`src/rtl/dice_pkg.sv`:
```
// Shared types and constants for the dice_roller block and its LFSR.
package dice_pkg;

  typedef enum logic [1:0] {
    IDLE = 2'd0,
    ROLL = 2'd1,
    HOLD = 2'd2
  } state_e;

  localparam logic [2:0] DIE_MIN  = 3'd1;
  localparam logic [2:0] DIE_MAX  = 3'd6;
  localparam logic [2:0] DIE_NONE = 3'd0;
  localparam int         LFSR_W   = 16;

  // Feedback taps at bits 15, 13, 12 and 10 (x^16 + x^14 + x^13 + x^11 + 1)
  localparam logic [LFSR_W-1:0] LFSR_TAPS = 16'hB400;

  // The low three LFSR bits form one candidate die draw
  function automatic logic [2:0] lfsrDraw(input logic [LFSR_W-1:0] s);
    return s[2:0];
  endfunction

  // True when a draw lands on a real die face (1..6)
  function automatic logic isFace(input logic [2:0] d);
    return (d >= DIE_MIN) && (d <= DIE_MAX);
  endfunction

endpackage

```
`src/rtl/dice_roller_lfsr16.sv`:
```
// Free-running 16-bit Fibonacci LFSR; an all-zero seed is replaced by 1
// so the register can never start in the lock-up state.
module lfsr16
  import dice_pkg::*;
#(
  parameter logic [LFSR_W-1:0] SEED = 16'hACE1
) (
  input  logic              clk,
  input  logic              reset,
  output logic [LFSR_W-1:0] state_o
);

  localparam logic [LFSR_W-1:0] SEED_FIXED =
    (SEED == '0) ? {{(LFSR_W-1){1'b0}}, 1'b1} : SEED;

  logic [LFSR_W-1:0] state_q;
  logic [LFSR_W-1:0] state_d;

  // Shift left by one, inserting the XOR of the tapped bits
  always_comb begin
    state_d = {state_q[LFSR_W-2:0], ^(state_q & LFSR_TAPS)};
  end

  // Always enabled: the sequence advances every clock out of reset
  always_ff @(posedge clk or negedge reset) begin
    if (!reset) begin
      state_q <= SEED_FIXED;
    end else begin
      state_q <= state_d;
    end
  end

  assign state_o = state_q;

endmodule

```
`src/rtl/dice_roller.sv`:
```
// Automated dice source feeding one die value per turn over valid/ready.
// Rejection-samples the LFSR low bits into 1..6 with a bounded retry count,
// tracks which player owns the roll and stops rolling once the game is over.
// Optional: define DICE_EXTRA_TURN_EN so a six grants the same player
// another turn (at most two bonus turns in a row).
module dice_roller
  import dice_pkg::*;
#(
  parameter logic [LFSR_W-1:0] SEED     = 16'hACE1,
  parameter int                MAX_SPIN = 8
) (
  input  logic       clk,
  input  logic       reset,
  input  logic       roll_req,
  input  logic       game_over,
  input  logic       dice_ready,
  output logic [2:0] dice_val,
  output logic       dice_valid,
  output logic       player,
  output logic       busy,
  output logic [7:0] roll_count
);

  localparam logic [7:0] SPIN_LIMIT = 8'(MAX_SPIN);

  logic [LFSR_W-1:0] lfsrState;
  logic [2:0]        draw;

  state_e     state_q,     state_d;
  logic [2:0] diceVal_q,   diceVal_d;
  logic       diceValid_q, diceValid_d;
  logic       player_q,    player_d;
  logic       busy_q,      busy_d;
  logic [7:0] rollCount_q, rollCount_d;
  logic [7:0] spinCnt_q,   spinCnt_d;
  logic [7:0] spinNext;
`ifdef DICE_EXTRA_TURN_EN
  logic [1:0] sixRun_q,    sixRun_d;
`endif

  lfsr16 #(
    .SEED(SEED)
  ) u_lfsr (
    .clk    (clk),
    .reset  (reset),
    .state_o(lfsrState)
  );

  assign draw     = lfsrDraw(lfsrState);
  assign spinNext = spinCnt_q + 8'd1;

  // Next-state logic for the roll FSM, the turn owner and the counters
  always_comb begin
    state_d     = state_q;
    diceVal_d   = diceVal_q;
    diceValid_d = diceValid_q;
    player_d    = player_q;
    rollCount_d = rollCount_q;
    spinCnt_d   = spinCnt_q;
`ifdef DICE_EXTRA_TURN_EN
    sixRun_d    = sixRun_q;
`endif
    case (state_q)
      IDLE: begin
        if (roll_req && !game_over) begin
          state_d   = ROLL;
          spinCnt_d = '0;
        end
      end
      ROLL: begin
        if (isFace(draw)) begin
          diceVal_d   = draw;
          diceValid_d = 1'b1;
          state_d     = HOLD;
        end else begin
          spinCnt_d = spinNext;
          if (spinNext >= SPIN_LIMIT) begin
            diceVal_d   = DIE_MIN;
            diceValid_d = 1'b1;
            state_d     = HOLD;
          end
        end
      end
      HOLD: begin
        if (diceValid_q && dice_ready) begin
          diceValid_d = 1'b0;
          diceVal_d   = DIE_NONE;
          rollCount_d = rollCount_q + 8'd1;
          state_d     = IDLE;
`ifdef DICE_EXTRA_TURN_EN
          if ((diceVal_q == DIE_MAX) && (sixRun_q != 2'd2)) begin
            sixRun_d = sixRun_q + 2'd1;
          end else begin
            player_d = ~player_q;
            sixRun_d = '0;
          end
`else
          player_d = ~player_q;
`endif
        end
      end
      default: begin
        state_d = IDLE;
      end
    endcase
    busy_d = (state_d != IDLE);
  end

  // Register the FSM state together with every output it drives
  always_ff @(posedge clk or negedge reset) begin
    if (!reset) begin
      state_q     <= IDLE;
      diceVal_q   <= DIE_NONE;
      diceValid_q <= 1'b0;
      player_q    <= 1'b0;
      busy_q      <= 1'b0;
      rollCount_q <= '0;
      spinCnt_q   <= '0;
`ifdef DICE_EXTRA_TURN_EN
      sixRun_q    <= '0;
`endif
    end else begin
      state_q     <= state_d;
      diceVal_q   <= diceVal_d;
      diceValid_q <= diceValid_d;
      player_q    <= player_d;
      busy_q      <= busy_d;
      rollCount_q <= rollCount_d;
      spinCnt_q   <= spinCnt_d;
`ifdef DICE_EXTRA_TURN_EN
      sixRun_q    <= sixRun_d;
`endif
    end
  end

  assign dice_val   = diceVal_q;
  assign dice_valid = diceValid_q;
  assign player     = player_q;
  assign busy       = busy_q;
  assign roll_count = rollCount_q;

endmodule
```
`config.mk`:
```
export PLATFORM = ihp-sg13g2
export DESIGN_NAME = dice_roller
export DESIGN_NICKNAME = d
export VERILOG_FILES = /design/src/rtl/dice_pkg.sv /design/src/rtl/dice_roller_lfsr16.sv /design/src/rtl/dice_roller.sv
export SDC_FILE = /design/constraint.sdc
export NUM_CORES = 1
export LEC_CHECK = 0
export BUFFER_PORTS_ARGS = -buffer_cell sg13g2_buf_2
export CAP_MARGIN = 10
export CORE_MARGIN = 24
export CORE_UTILIZATION = 61
export CTS_CLUSTER_SIZE = 6
export DETAILED_ROUTE_END_ITERATION = 12
export PLACE_DENSITY = 0.85
export SETUP_SLACK_MARGIN = 0.15
export SLEW_MARGIN = 20
export SYNTH_ARGS = -nofsm -noshare
export SYNTH_HDL_FRONTEND = slang
export SYNTH_SLANG_ARGS = --single-unit
```
`constraint.sdc`:
```
create_clock -name clk -period 4 [get_ports clk]
set_clock_uncertainty 0.15 [all_clocks]
set_input_delay 0.4 -clock clk [delete_from_list [all_inputs] [get_ports clk]]
set_output_delay 0.4 -clock clk [all_outputs]
set_load 0.03 [all_outputs]
```
== After elaboration in Yosys (flattened, before gate mapping) ==
Index checks and enable logic that the tools add are counted.

* Add/subtract/negate cells: 2
* Magnitude comparators: 3
* Equal/unequal tests: 6
* Multiplexer cells: 16
* Bitwise operators: 1
* Reductions and logical operators: 12

{| class="wikitable"
|+ Operator list
! cell !! count
|-
| 8-bit by 1-bit adder with 8-bit output (second input constant) || 2
|-
| 8-bit two-way mux || 2
|-
| 8-bit one-hot mux with 2 select lines || 1
|-
| 16-bit parity || 1
|-
| 3-bit two-way mux || 3
|-
| 8-bit by 4-bit greater-or-equal comparator with 1-bit output (second input constant) || 1
|-
| 2-bit two-way mux || 4
|-
| 2-bit != test (second input constant) || 3
|-
| 2-bit one-hot mux with 3 select lines || 1
|-
| 3-bit one-hot mux with 2 select lines || 1
|-
| 3-bit AND reduction || 2
|-
| 2-bit nonzero test || 3
|-
| 3-bit by 1-bit greater-or-equal comparator with 1-bit output (second input constant) || 1
|-
| 3-bit <= comparator (second input constant) || 1
|-
| 1-bit logical AND || 3
|-
| 1-bit two-way mux || 3
|-
| 3-bit != test (second input constant) || 1
|-
| 2-bit by 1-bit == test with 1-bit output (second input constant) || 1
|-
| 2-bit == test (second input constant) || 1
|-
| 2-bit logical NOT || 1
|-
| 1-bit one-hot mux with 2 select lines || 1
|-
| 2-bit AND reduction || 1
|-
| 1-bit logical NOT || 1
|-
| 1-bit inverter || 1
|}

* Register bits: 40
* Output and inout port bits: 14
* Logic and storage cells: 48

== Logic depth before layout (Yosys ltp) ==
Gate-level depths: netlist (run 1).

* Word-level depth: 6
* Mapped depth: 5

== By module ==
Synthesis (run 1) repeated with hierarchy kept, for this count alone.

* Cells, all modules: 171
* Area, all modules: 3,244.1 µm²

{| class="wikitable"
|+ Modules (own cells, without submodules)
! module !! instances !! cells each !! area an instance (µm²) !! sequential area each (µm²)
|-
| dice_roller || 1 || 125 || 2,242.5 || 1,175.7
|-
| lfsr16 || 1 || 46 || 1,001.5 || 783.8
|}

== Least setup slack after synthesis (run 1) ==
OpenSTA, ideal clock, no wires.

* Path type: input-to-reg
* Start point: input dice_ready
* End point: register rollCount_q[7] (netlist: roll_count[7])
* Arrival: 1,093 ps
* Slack: 2,631 ps
* Cell stages on the path: 5
* Path buffers: 0
* Cells stage by stage: and2_1 and4_1 and3_2 nand4_1 xnor2_1

* Word-level cells in the longest chain between the ends: 2

{| class="wikitable"
|+ Ends and longest elaborated chain
! what !! RTL line !! text
|-
| from (decl) || dice_roller.sv:16 || <nowiki>input logic dice_ready,</nowiki>
|-
| 1-bit logical AND || dice_roller.sv:85 || <nowiki>if (diceValid_q && dice_ready) begin</nowiki>
|-
| 2-bit AND reduction (no source line) || -- ||
|-
| to (signal assigned) || dice_roller.sv:128 || <nowiki>rollCount_q <= rollCount_d;</nowiki>
|-
| to (decl) || dice_roller.sv:34 || <nowiki>logic [7:0] rollCount_q, rollCount_d;</nowiki>
|}

Every way passes these cells.
A chain may end at the register's enable or synchronous reset.

== Worst setup path in the final report (run 1) ==
* Start point: register spinCnt_q[0]
* End point: register diceVal_q[2] (netlist: dice_val[2])

* Word-level cells in the longest chain between the ends: 4

{| class="wikitable"
|+ Ends and longest elaborated chain
! what !! RTL line !! text
|-
| from (decl) || dice_roller.sv:35 || <nowiki>logic [7:0] spinCnt_q, spinCnt_d;</nowiki>
|-
| from (signal assigned) || dice_roller.sv:129 || <nowiki>spinCnt_q <= spinCnt_d;</nowiki>
|-
| 8-bit by 1-bit adder with 8-bit output || dice_roller.sv:50 || <nowiki>assign spinNext = spinCnt_q + 8'd1;</nowiki>
|-
| 8-bit by 4-bit greater-or-equal comparator with 1-bit output || dice_roller.sv:77 || <nowiki>if (spinNext >= SPIN_LIMIT) begin</nowiki>
|-
| 3-bit != test (no source line) || -- ||
|-
| 3-bit AND reduction (no source line) || -- ||
|-
| to (signal assigned) || dice_roller.sv:124 || <nowiki>diceVal_q <= diceVal_d;</nowiki>
|-
| to (decl) || dice_roller.sv:30 || <nowiki>logic [2:0] diceVal_q, diceVal_d;</nowiki>
|}

Every way passes these cells.

==> results by group, run 1 <==
Global route
  – Tot GR Track Use: 4.824%
  – Overflow after GRT: 0
  – Vias in the first global route: 1202
  – First-pass GRT wire length: 7502 um
  – Initial antenna violation count: 0
  – Largest net degree at the start of global routing: 9

Finish
  – Area growth syn-to-layout: 11.22%
  – Post-layout util: 74.29%
  – Number of diodes: 0
  – Fin nets: 188
  – Commonest non-fill, non-tap cell in the layout: dfrbpq_1
  – Most frequent cells in the layout: dfrbpq_1, buf_2, o21ai_1
  – Layout cell share with drive strength beyond 1: 17.13%
  – Post-route insts no fill: 181

Setup path
  – CP Class: reg2reg
  – Critical path arrival: 1.50 ns
  – Crit start category: register
  – Largest stage delay, worst path: 0.33 ns
  – Critical Path RT: 3.95 ns
  – Critical-path cell list: nand4_1, nor3_2, a22oi_1, o21ai_1, a21o_1
  – CP max FO: 8
  – Slowest CP cell: nand4_1
  – CP delay by family, top: compound AO/OA/AOI/OAI gates
  – Crit end category: register
  – Buf/Inv on CP: 0

Synthesis
  – Ys Warns: 1
  – Main synth FF type: dfrbpq_1
  – Unique masters post-synth: 25
  – Post-synthesis sequential area ratio: 65.14%
  – Synthesized area per cell: 20.33 um^2
  – Synthesized instance count: 148
  – Number of synthesized register bits: 40
  – Post-synthesis net count: 153
  – Cell Area, Synth: 0.003008 mm^2

Run status
  – Status: completed

Clock tree
  – Max clock buf depth: 2
  – Cts hold-fix bufs: 0
  – Root buf cell: buf_4
  – Setup Fix Bufs, Post-CTS: 0
  – CTS sink cnt: 40
  – Clock-pin slew on the worst setup and hold paths: 0.04 ns
  – H-Tree Depth: 3
  – Post-cts gate resize count: 0
  – CTS tree: built
  – TritonCTS Buffers: 9
  – Clk Latency, worst-skew pair: 0.22 ns

Detailed routing
  – DRT Metal2 WL: 2235 um
  – DR iter-0 viols: 62
  – DRT Pass-1 Iters: 4
  – Routed WL: 4489 um
  – Highest routed layer: Metal4
  – Vias: 1185
  – Post-route DRC: 0
  – DR WL/cell: 24.80 um
  – Vias per inst: 6.547
  – ANT nets after route: 0
  – WL Metal3: 2119 um
  – Metal4 wire length: 133 um

Floorplanning
  – Core area: 0.004503 mm^2
  – Initial core utilization: 66.80%
  – I/O pin count: 19
  – Row cnt: 17
  – Die width: 118.2 um
  – Die Span Y: 118.2 um
  – Tap cells: 0
  – Die area: 0.01398 mm^2

STA
  – Worst-Margin Slew: 0.3313 ns
  – Relative slew slack: 86.79%
  – Max-fanout violation count: 0
  – FMAX: 644.9 MHz
  – Hold slack final: 0.04440 ns
  – Tmin final: 1.551 ns
  – Final period util: 38.77%
  – Final setup viols: 0
  – Final Hold Viols: 0
  – Setup_tns: 0 ns
  – Pins Over Slew Limit: 0
  – RSZ-0062 raised after global routing: false

Power
  – Sequential Power Share: 66.9%
  – VDD IR max: 0.001243 V
  – Comb power frac: 15.9%
  – Total power: 942.0 uW
  – Internal: 739.3 uW
  – Switching fraction of total power: 21.51%
  – Leakage power: 0.08962 uW
  – Net switching power: 202.6 uW
  – Pwr per Cell Area: 281.6 mW/mm^2
  – Clk pwr share: 17.2%

Placement
  – DP Cell Count: 172
  – Port Buf Inserts: 18
  – Placer congestion estimate: 0.5068
  – Post-DP HPWL: 3350 um

Hold path
  – Min-Delay Path Class: reg2reg

Run
  – Max_cap viols: 0
==> cell families after synthesis <==
kind of cell           Yosys count  share of synthesized area, %
AND/OR/NAND/NOR                 54                         16.65
flip-flops                      40                         65.14
AO/OA/AOI/OAI                   27                         9.225
buffers and inverters           14                         2.594
XOR/XNOR                        12                         5.790
multiplexers                     1                        0.6032
==> synth_stat cells, types with 2 or more instances <==
master	number	share of area (%)
nor2b_1	3	0.90
a21oi_1	3	0.90
o21ai_1	14	4.2
and3_2	2	0.84
nand2_1	12	2.9
inv_1	13	2.4
a22oi_1	3	1.1
and2_1	3	0.90
nor2_1	6	1.4
nand4_1	5	1.8
xnor2_1	9	4.3
nand2b_1	2	0.60
nand3_1	9	2.7
a21o_1	6	2.5
nor4_1	4	1.4
nor3_1	4	1.2
dfrbpq_1	40	65
xor2_1	3	1.4
==> worst paths after layout <==
kind	slack (ns)	endpoint	cells after the start	from
max	2.45	dice_val[2]	5	spinCnt_q[0]
min	0.04	u_lfsr.state_o[6]	0	u_lfsr.state_o[5]
max reg2reg	2.45	dice_val[2]	5	spinCnt_q[0]
min reg2reg	0.04	u_lfsr.state_o[6]	0	u_lfsr.state_o[5]
max in group asynchronous	2.90	u_lfsr.state_o[3]	3	reset
min in group asynchronous	0.27	spinCnt_q[5]	1	reset
==> final cells by class <==
cell class              count  area, um^2
clock buffers               9       130.6
fillers                   206        1158
inverters                  13       70.76
multi-input cells          94       970.7
flip-flops and latches     40        1960
repair buffers             25       214.1
==> sequential cells by signal, summed over array words and instances (netlist names) <==
register and cells:
dice_valid 1, u_lfsr.state_o 16, state_q 2, roll_count 8, spinCnt_q 8, player 1, busy 1, dice_val 3
==> layer usage <==
layer   vias up  track usage [%]
Metal5        -                0
Metal1      610                -
Metal3       30            7.937
Metal2      545            11.79
Metal4        0                0
==> metrics by stage <==
stage	area, um^2	setup WS (ns)
after floorplan	3008	2.631
after global placement	3215	2.552
after detailed placement	3215	2.497
after CTS	3346	2.451
after global routing	3346	2.318
final	3346	2.449
==> worst reg2reg max path: stages (launching register included) <==
cell and delay (ns):
dfrbpq_1 0.25, nand4_1 0.33, nor3_2 0.18, a22oi_1 0.16
o21ai_1 0.21, a21o_1 0.15
==> power by group through the flow <==
stage | logic [uW] | registers [uW] | clock network [uW]
after global routing | 164 | 636 | 182
after detailed placement | 150 | 636 | 0
after CTS | 153 | 630 | 167
after floorplan | 56.3 | 669 | 0
final | 150 | 630 | 162
after global placement | 146 | 634 | 0
No activity file was read; power rests on OpenSTA's default activity.
==> run 2: changes to the inputs <==
Settings changed: CORE_ASPECT_RATIO set to 0.75, CORE_UTILIZATION 61 to 51, PLACE_DENSITY 0.85 to 0.76.
Clock period 4 ns to 1.35 ns, I/O delays scaled along.
==> run 2 against run 1 <==
Critical path depth up 1. Cell count grew 22%. Clock power rose to 3.5 times the previous value. Design area is 11% higher. Worst setup slack lost 2.3 ns. Worst hold slack got worse by 0.0018 ns. Sequential power rose to 3.0 times the previous value. Count of clock-buffer cells in the layout up 7. Sequential share of layout area fell by 5.4 points. Via count up 15%. Critical path type unchanged. Largest cell class unchanged.
==> results by group, run 2 (synthesis gave the netlist of run 1 again) <==
Run status
  – Status: completed

Setup path
  – Worst reg-to-reg setup slack: 0.13 ns (-2.32 ns)
  – Crit start category: register
  – Critical path launch point: state_q[1]
  – Critical path arrival: 1.17 ns (-0.33 ns)
  – CP max FO: 4 (-4)
  – Crit end category: register
  – Launch point of the worst reg-to-reg path: state_q[1]
  – CP Class: reg2reg
  – Critical Path RT: 1.30 ns (-2.65 ns)

Detailed routing
  – DR iter-0 viols: 92 (+48%)
  – Post-route DRC: 0 (unchanged)
  – DR WL/cell: 24.35 um (-1.8%)
  – DRT Pass-1 Iters: 4 (unchanged)
  – Routed WL: 5358 um (+19%)
  – Vias: 1364 (+15%)
  – ANT nets after route: 0 (unchanged)
  – Vias per inst: 6.200 (-5.3%)

Global route
  – Initial antenna violation count: 0 (unchanged)
  – Tot GR Track Use: 4.753% (-0.072 points)
  – Vias in the first global route: 1312 (+9.2%)
  – Largest net degree at the start of global routing: 9 (unchanged)
  – First-pass GRT wire length: 8049 um (+7.3%)
  – Overflow after GRT: 0 (unchanged)

Floorplanning
  – Die area: 0.01565 mm^2 (+12%)
  – Core area: 0.005342 mm^2 (+19%)
  – Die Span Y: 114.5 um (-3.1%)
  – Initial core utilization: 56.32% (-10 points)
  – Row cnt: 16 (-1)
  – I/O pin count: 19 (unchanged)
  – Tap cells: 0 (unchanged)
  – Die width: 136.7 um (+16%)

STA
  – Final period util: 90.11% (+51 points)
  – Final worst slack: 0.1335 ns (-2.316 ns)
  – Final setup viols: 0 (unchanged)
  – Max-fanout violation count: 0 (unchanged)
  – FMAX: 822.0 MHz (+27%)
  – Worst-Margin Slew: 0.2301 ns (-0.1012 ns)
  – RSZ-0062 raised after global routing: true
  – Pins Over Slew Limit: 0 (unchanged)
  – Final Hold Viols: 0 (unchanged)
  – Tmin final: 1.217 ns (-0.3341 ns)
  – Relative slew slack: 90.82% (+4.0 points)
  – Setup_tns: 0 ns (unchanged)

Finish
  – Post-route design area: 0.003712 mm^2 (+11%)
  – Layout cell share with drive strength beyond 1: 23.64% (+6.5 points)
  – FILL cells: 240 (+17%)
  – Post-route insts no fill: 220 (+22%)
  – Area growth syn-to-layout: 23.40%
  – Most frequent cells in the layout: buf_1, dfrbpq_1, buf_2
  – Commonest non-fill, non-tap cell in the layout: buf_1
  – Number of diodes: 0 (unchanged)
  – Area of the multi-input gates: 0.001011 mm^2 (+4.1%)
  – Max reg flops: 16 (unchanged)
  – Fin nets: 220 (+17%)
  – Sequential Area: 0.001974 mm^2 (+0.74%)

Hold path
  – Min-Delay Path Class: in2reg
  – Min-delay src: dice_ready

Power
  – Total power: 2968 uW (+220%)
  – VDD IR max: 0.009326 V (+650%)
  – Pwr per Cell Area: 799.5 mW/mm^2 (+180%)
  – Leakage power: 0.1265 uW (+41%)

Clock tree
  – CTS sink cnt: 40 (unchanged)
  – CTS tree: built
  – Clock-pin slew on the worst setup and hold paths: 0.04 ns (about the same)
  – H-Tree Depth: 3 (unchanged)
  – Max clock buf depth: 2 (unchanged)
  – Root buf cell: buf_4
  – Clk Latency, worst-skew pair: 0.22 ns (about the same)
  – TritonCTS Buffers: 9 (unchanged)

Placement
  – Placer congestion estimate: 0.4435 (-12%)
  – Post-Place Setup Slack: 0.06819 ns (-2.428 ns)
  – Port Buf Inserts: 18 (unchanged)
  – DP Cell Count: 179 (+4.1%)
  – Post-DP HPWL: 3618 um (+8.0%)
  – Area after DPL: 0.003277 mm^2 (+1.9%)

Run
  – Max_cap viols: 0 (unchanged)
[run 2: per-layer routing]
| layer | up-vias | global-route usage [%] | routed length (um) |
|---|---|---|---|
| Metal1 | 683 | - | - |
| Metal2 | 628 | 12.54 | 3027 |
| Metal3 | 53 | 7.125 | 2104 |
| Metal4 | 0 | 0 | 225 |
| Metal5 | - | 0 | 0 |
[run 2: worst paths after layout]
kind                                           to  cells after the start
worst min-delay path                   dice_valid                      4
worst min register to register  u_lfsr.state_o[4]                      0
min in group asynchronous              state_q[1]                      2
max in group asynchronous           roll_count[5]                      4
worst max-delay path                roll_count[5]                      6
worst max register to register      roll_count[5]                      6
[run 2: worst max-delay path, stage by stage, from the launching register on]
cell	delay (ns)
dfrbpq_2	0.21
nor2b_2	0.11
and4_1	0.20
and3_2	0.18
buf_1	0.08
nand2_1	0.06
xnor2_1	0.10
[run 2: metrics by stage]
step	hold slack (ns)	utilization, %
floorplan	0.03358	-
global placement	0.03483	61.35
detailed placement	0.03673	61.35
CTS	0.02625	66.58
global route	0.04696	69.50
finish	0.04256	69.50
[run 2: layout make-up]
type / instances / area share, %
inverters: 13 / 1.955
clock buffers: 16 / 4.888
repair buffers: 57 / 12.76
multi-input cells: 94 / 27.22
flip-flops and latches: 40 / 53.18
[run 2: repair_timing]
action,in CTS,in global routing
endpoints found under the setup margin,11,16
hold buffers,2,0
setup buffers,6,17
gates resized for setup,4,10
pin swaps,5,13
endpoints found under the hold margin,4,0
[run 2: power breakdown]
group | switching (uW) | internal (uW)
clock network | 265 | 302
logic | 310 | 217
registers | 84.6 | 1790
==> run 3: changes to the inputs <==
Settings changed: BUFFER_PORTS_ARGS -buffer_cell sg13g2_buf_2 to -buffer_cell sg13g2_buf_4, CELL_PAD_IN_SITES_DETAIL_PLACEMENT set to 1, CELL_PAD_IN_SITES_GLOBAL_PLACEMENT set to 2, CORE_UTILIZATION 51 to 36, PLACE_DENSITY 0.76 to 0.75.
==> run 3 against run 2 <==
Routed wire length up 4.3%. Register-to-register slack better by 0.05 ns. Total power up 1.3%. Sequential power about the same. Die area up 25%. Cell count down 0.91%. Largest cell class unchanged. Highest routed layer unchanged.
==> results by group, run 3 (synthesis gave the netlist of run 1 again) <==
STA
  – Pins Over Slew Limit: 0 (unchanged)
  – Hold slack final: 0.01893 ns (-0.02363 ns)
  – RSZ-0062 raised after global routing: true
  – Worst-Margin Slew: 0.2514 ns (+0.02135 ns)
  – Final setup viols: 0 (unchanged)
  – Final period util: 86.72% (-3.4 points)
  – FMAX: 854.2 MHz (+3.9%)
  – Setup_tns: 0 ns (unchanged)
  – Relative slew slack: 89.97% (-0.85 points)
  – Final worst slack: 0.1793 ns (+0.04586 ns)
  – Tmin final: 1.171 ns (-0.04586 ns)
  – Max-fanout violation count: 0 (unchanged)
  – Final Hold Viols: 0 (unchanged)

Power
  – Leakage power: 0.2556 uW (+100%)
  – VDD IR max: 0.006573 V (-30%)
  – Pwr per Cell Area: 790.6 mW/mm^2 (-1.1%)

Finish
  – Area growth syn-to-layout: 26.42%
  – Most frequent cells in the layout: buf_1, dfrbpq_1, buf_4
  – Fin nets: 221 (+0.45%)
  – Number of diodes: 0 (unchanged)
  – Commonest non-fill, non-tap cell in the layout: buf_1
  – Layout cell share with drive strength beyond 1: 25.69% (+2.1 points)
  – Max reg flops: 16 (unchanged)

Placement
  – Port Buf Inserts: 18 (unchanged)
  – Post-Place Setup Slack: 0.05274 ns (-0.01545 ns)
  – Placer congestion estimate: 0.4620 (+4.2%)
  – Post-DP HPWL: 3930 um (+8.6%)

Floorplanning
  – Die area: 0.01953 mm^2 (+25%)
  – Die Span Y: 127.2 um (+11%)
  – I/O pin count: 19 (unchanged)
  – Core area: 0.007947 mm^2 (+49%)
  – Initial core utilization: 37.85% (-18 points)
  – Tap cells: 0 (unchanged)
  – Row cnt: 20 (+4)
  – Die width: 153.6 um (+12%)

Hold path
  – Min-Delay Path Class: in2reg
  – Min-delay src: dice_ready

Run
  – Max_cap viols: 0 (unchanged)

Detailed routing
  – Vias: 1302 (-4.5%)
  – Vias per inst: 5.972 (-3.7%)
  – DR iter-0 viols: 45 (-51%)
  – Routed WL: 5586 um (+4.3%)
  – DR WL/cell: 25.62 um (+5.2%)
  – ANT nets after route: 0 (unchanged)
  – DRT Pass-1 Iters: 4 (unchanged)
  – Post-route DRC: 0 (unchanged)

Global route
  – Largest net degree at the start of global routing: 9 (unchanged)
  – Tot GR Track Use: 4.157% (-0.60 points)
  – Overflow after GRT: 0 (unchanged)
  – Initial antenna violation count: 0 (unchanged)
  – First-pass GRT wire length: 8820 um (+9.6%)
  – Vias in the first global route: 1353 (+3.1%)

Clock tree
  – Root buf cell: buf_4
  – CTS tree: built
  – TritonCTS Buffers: 9 (unchanged)
  – Clock-pin slew on the worst setup and hold paths: 0.04 ns (about the same)
  – CTS sink cnt: 40 (unchanged)
  – H-Tree Depth: 3 (unchanged)
  – Clk Latency, worst-skew pair: 0.23 ns (about the same)
  – Max clock buf depth: 2 (unchanged)

Setup path
  – Critical Path RT: 1.32 ns (+0.02 ns)
  – Critical path launch point: spinCnt_q[0]
  – Crit end category: register
  – Crit start category: register
  – CP Class: reg2reg
  – Launch point of the worst reg-to-reg path: spinCnt_q[0]
  – CP max FO: 4 (unchanged)
  – Critical path arrival: 1.14 ns (-0.03 ns)

Run status
  – Status: completed
-- run 3: changes by cell type in the layout (fill, tap and decap cells not counted), sizes merged --
cell | previous run | this run
buf | 71 | 70
dlygate4sd3 | 2 | 1
-- run 3: final cells by class --
class                           instances  area [um^2]
Inverter                               13        70.76
Sequential cell                        40         1976
Multi-Input combinational cell         94         1016
Fill cell                             546         4144
Clock buffer                           13        159.7
Timing Repair Buffer                   58        580.6
-- run 3: routing by layer --
layer / routed length, um / track usage, % / vias to the layer above
Metal1: - / - / 685
Metal2: 3100 / 10.62 / 599
Metal3: 2401 / 6.529 / 18
Metal4: 84 / 0 / 0
Metal5: 0 / 0 / -
-- run 3: worst max-delay path: stages, from the launching register on --
cell,delay (ns)
dfrbpq_2,0.20
nand4_1,0.16
nor3_2,0.14
a22oi_1,0.10
o21ai_1,0.16
buf_1,0.11
nand2_1,0.04
-- run 3: timing repair --
item,CTS,global route
pin swaps,8,10
cloned,0,0
gates resized for setup,3,13
hold buffers,1,0
setup endpoints to repair,14,18
endpoints found under the hold margin,2,0
setup buffers,12,14
-- run 3: final timing paths --
path                                           end  slack [ns]  cells after the start
worst max-delay path                    state_q[1]        0.18                      6
worst min-delay path                    dice_valid        0.02                      4
worst max register to register          state_q[1]        0.18                      6
worst min register to register   u_lfsr.state_o[4]        0.05                      0
max in group asynchronous       u_lfsr.state_o[14]        0.36                      4
min in group asynchronous            roll_count[0]        0.32                      2
-- run 3: through the flow --
stage          power [uW]  utilization [%]  instances  cell area, um^2
5_1_grt              3143            47.85        218             3803
3_5_place_dp         2416            42.42        178             3371
4_1_cts              3005            45.87        204             3645
2_1_floorplan        2160                -        148             3019
3_3_place_gp         2396            42.42        178             3371
6_report             3007            47.85        218             3803
-- run 3: power by group --
part	switching (uW)	total [uW]	internal (uW)
Clock	262	540	277
Sequential	88.4	1880	1790
Combinational	312	589	277
Total	663	3010	2340
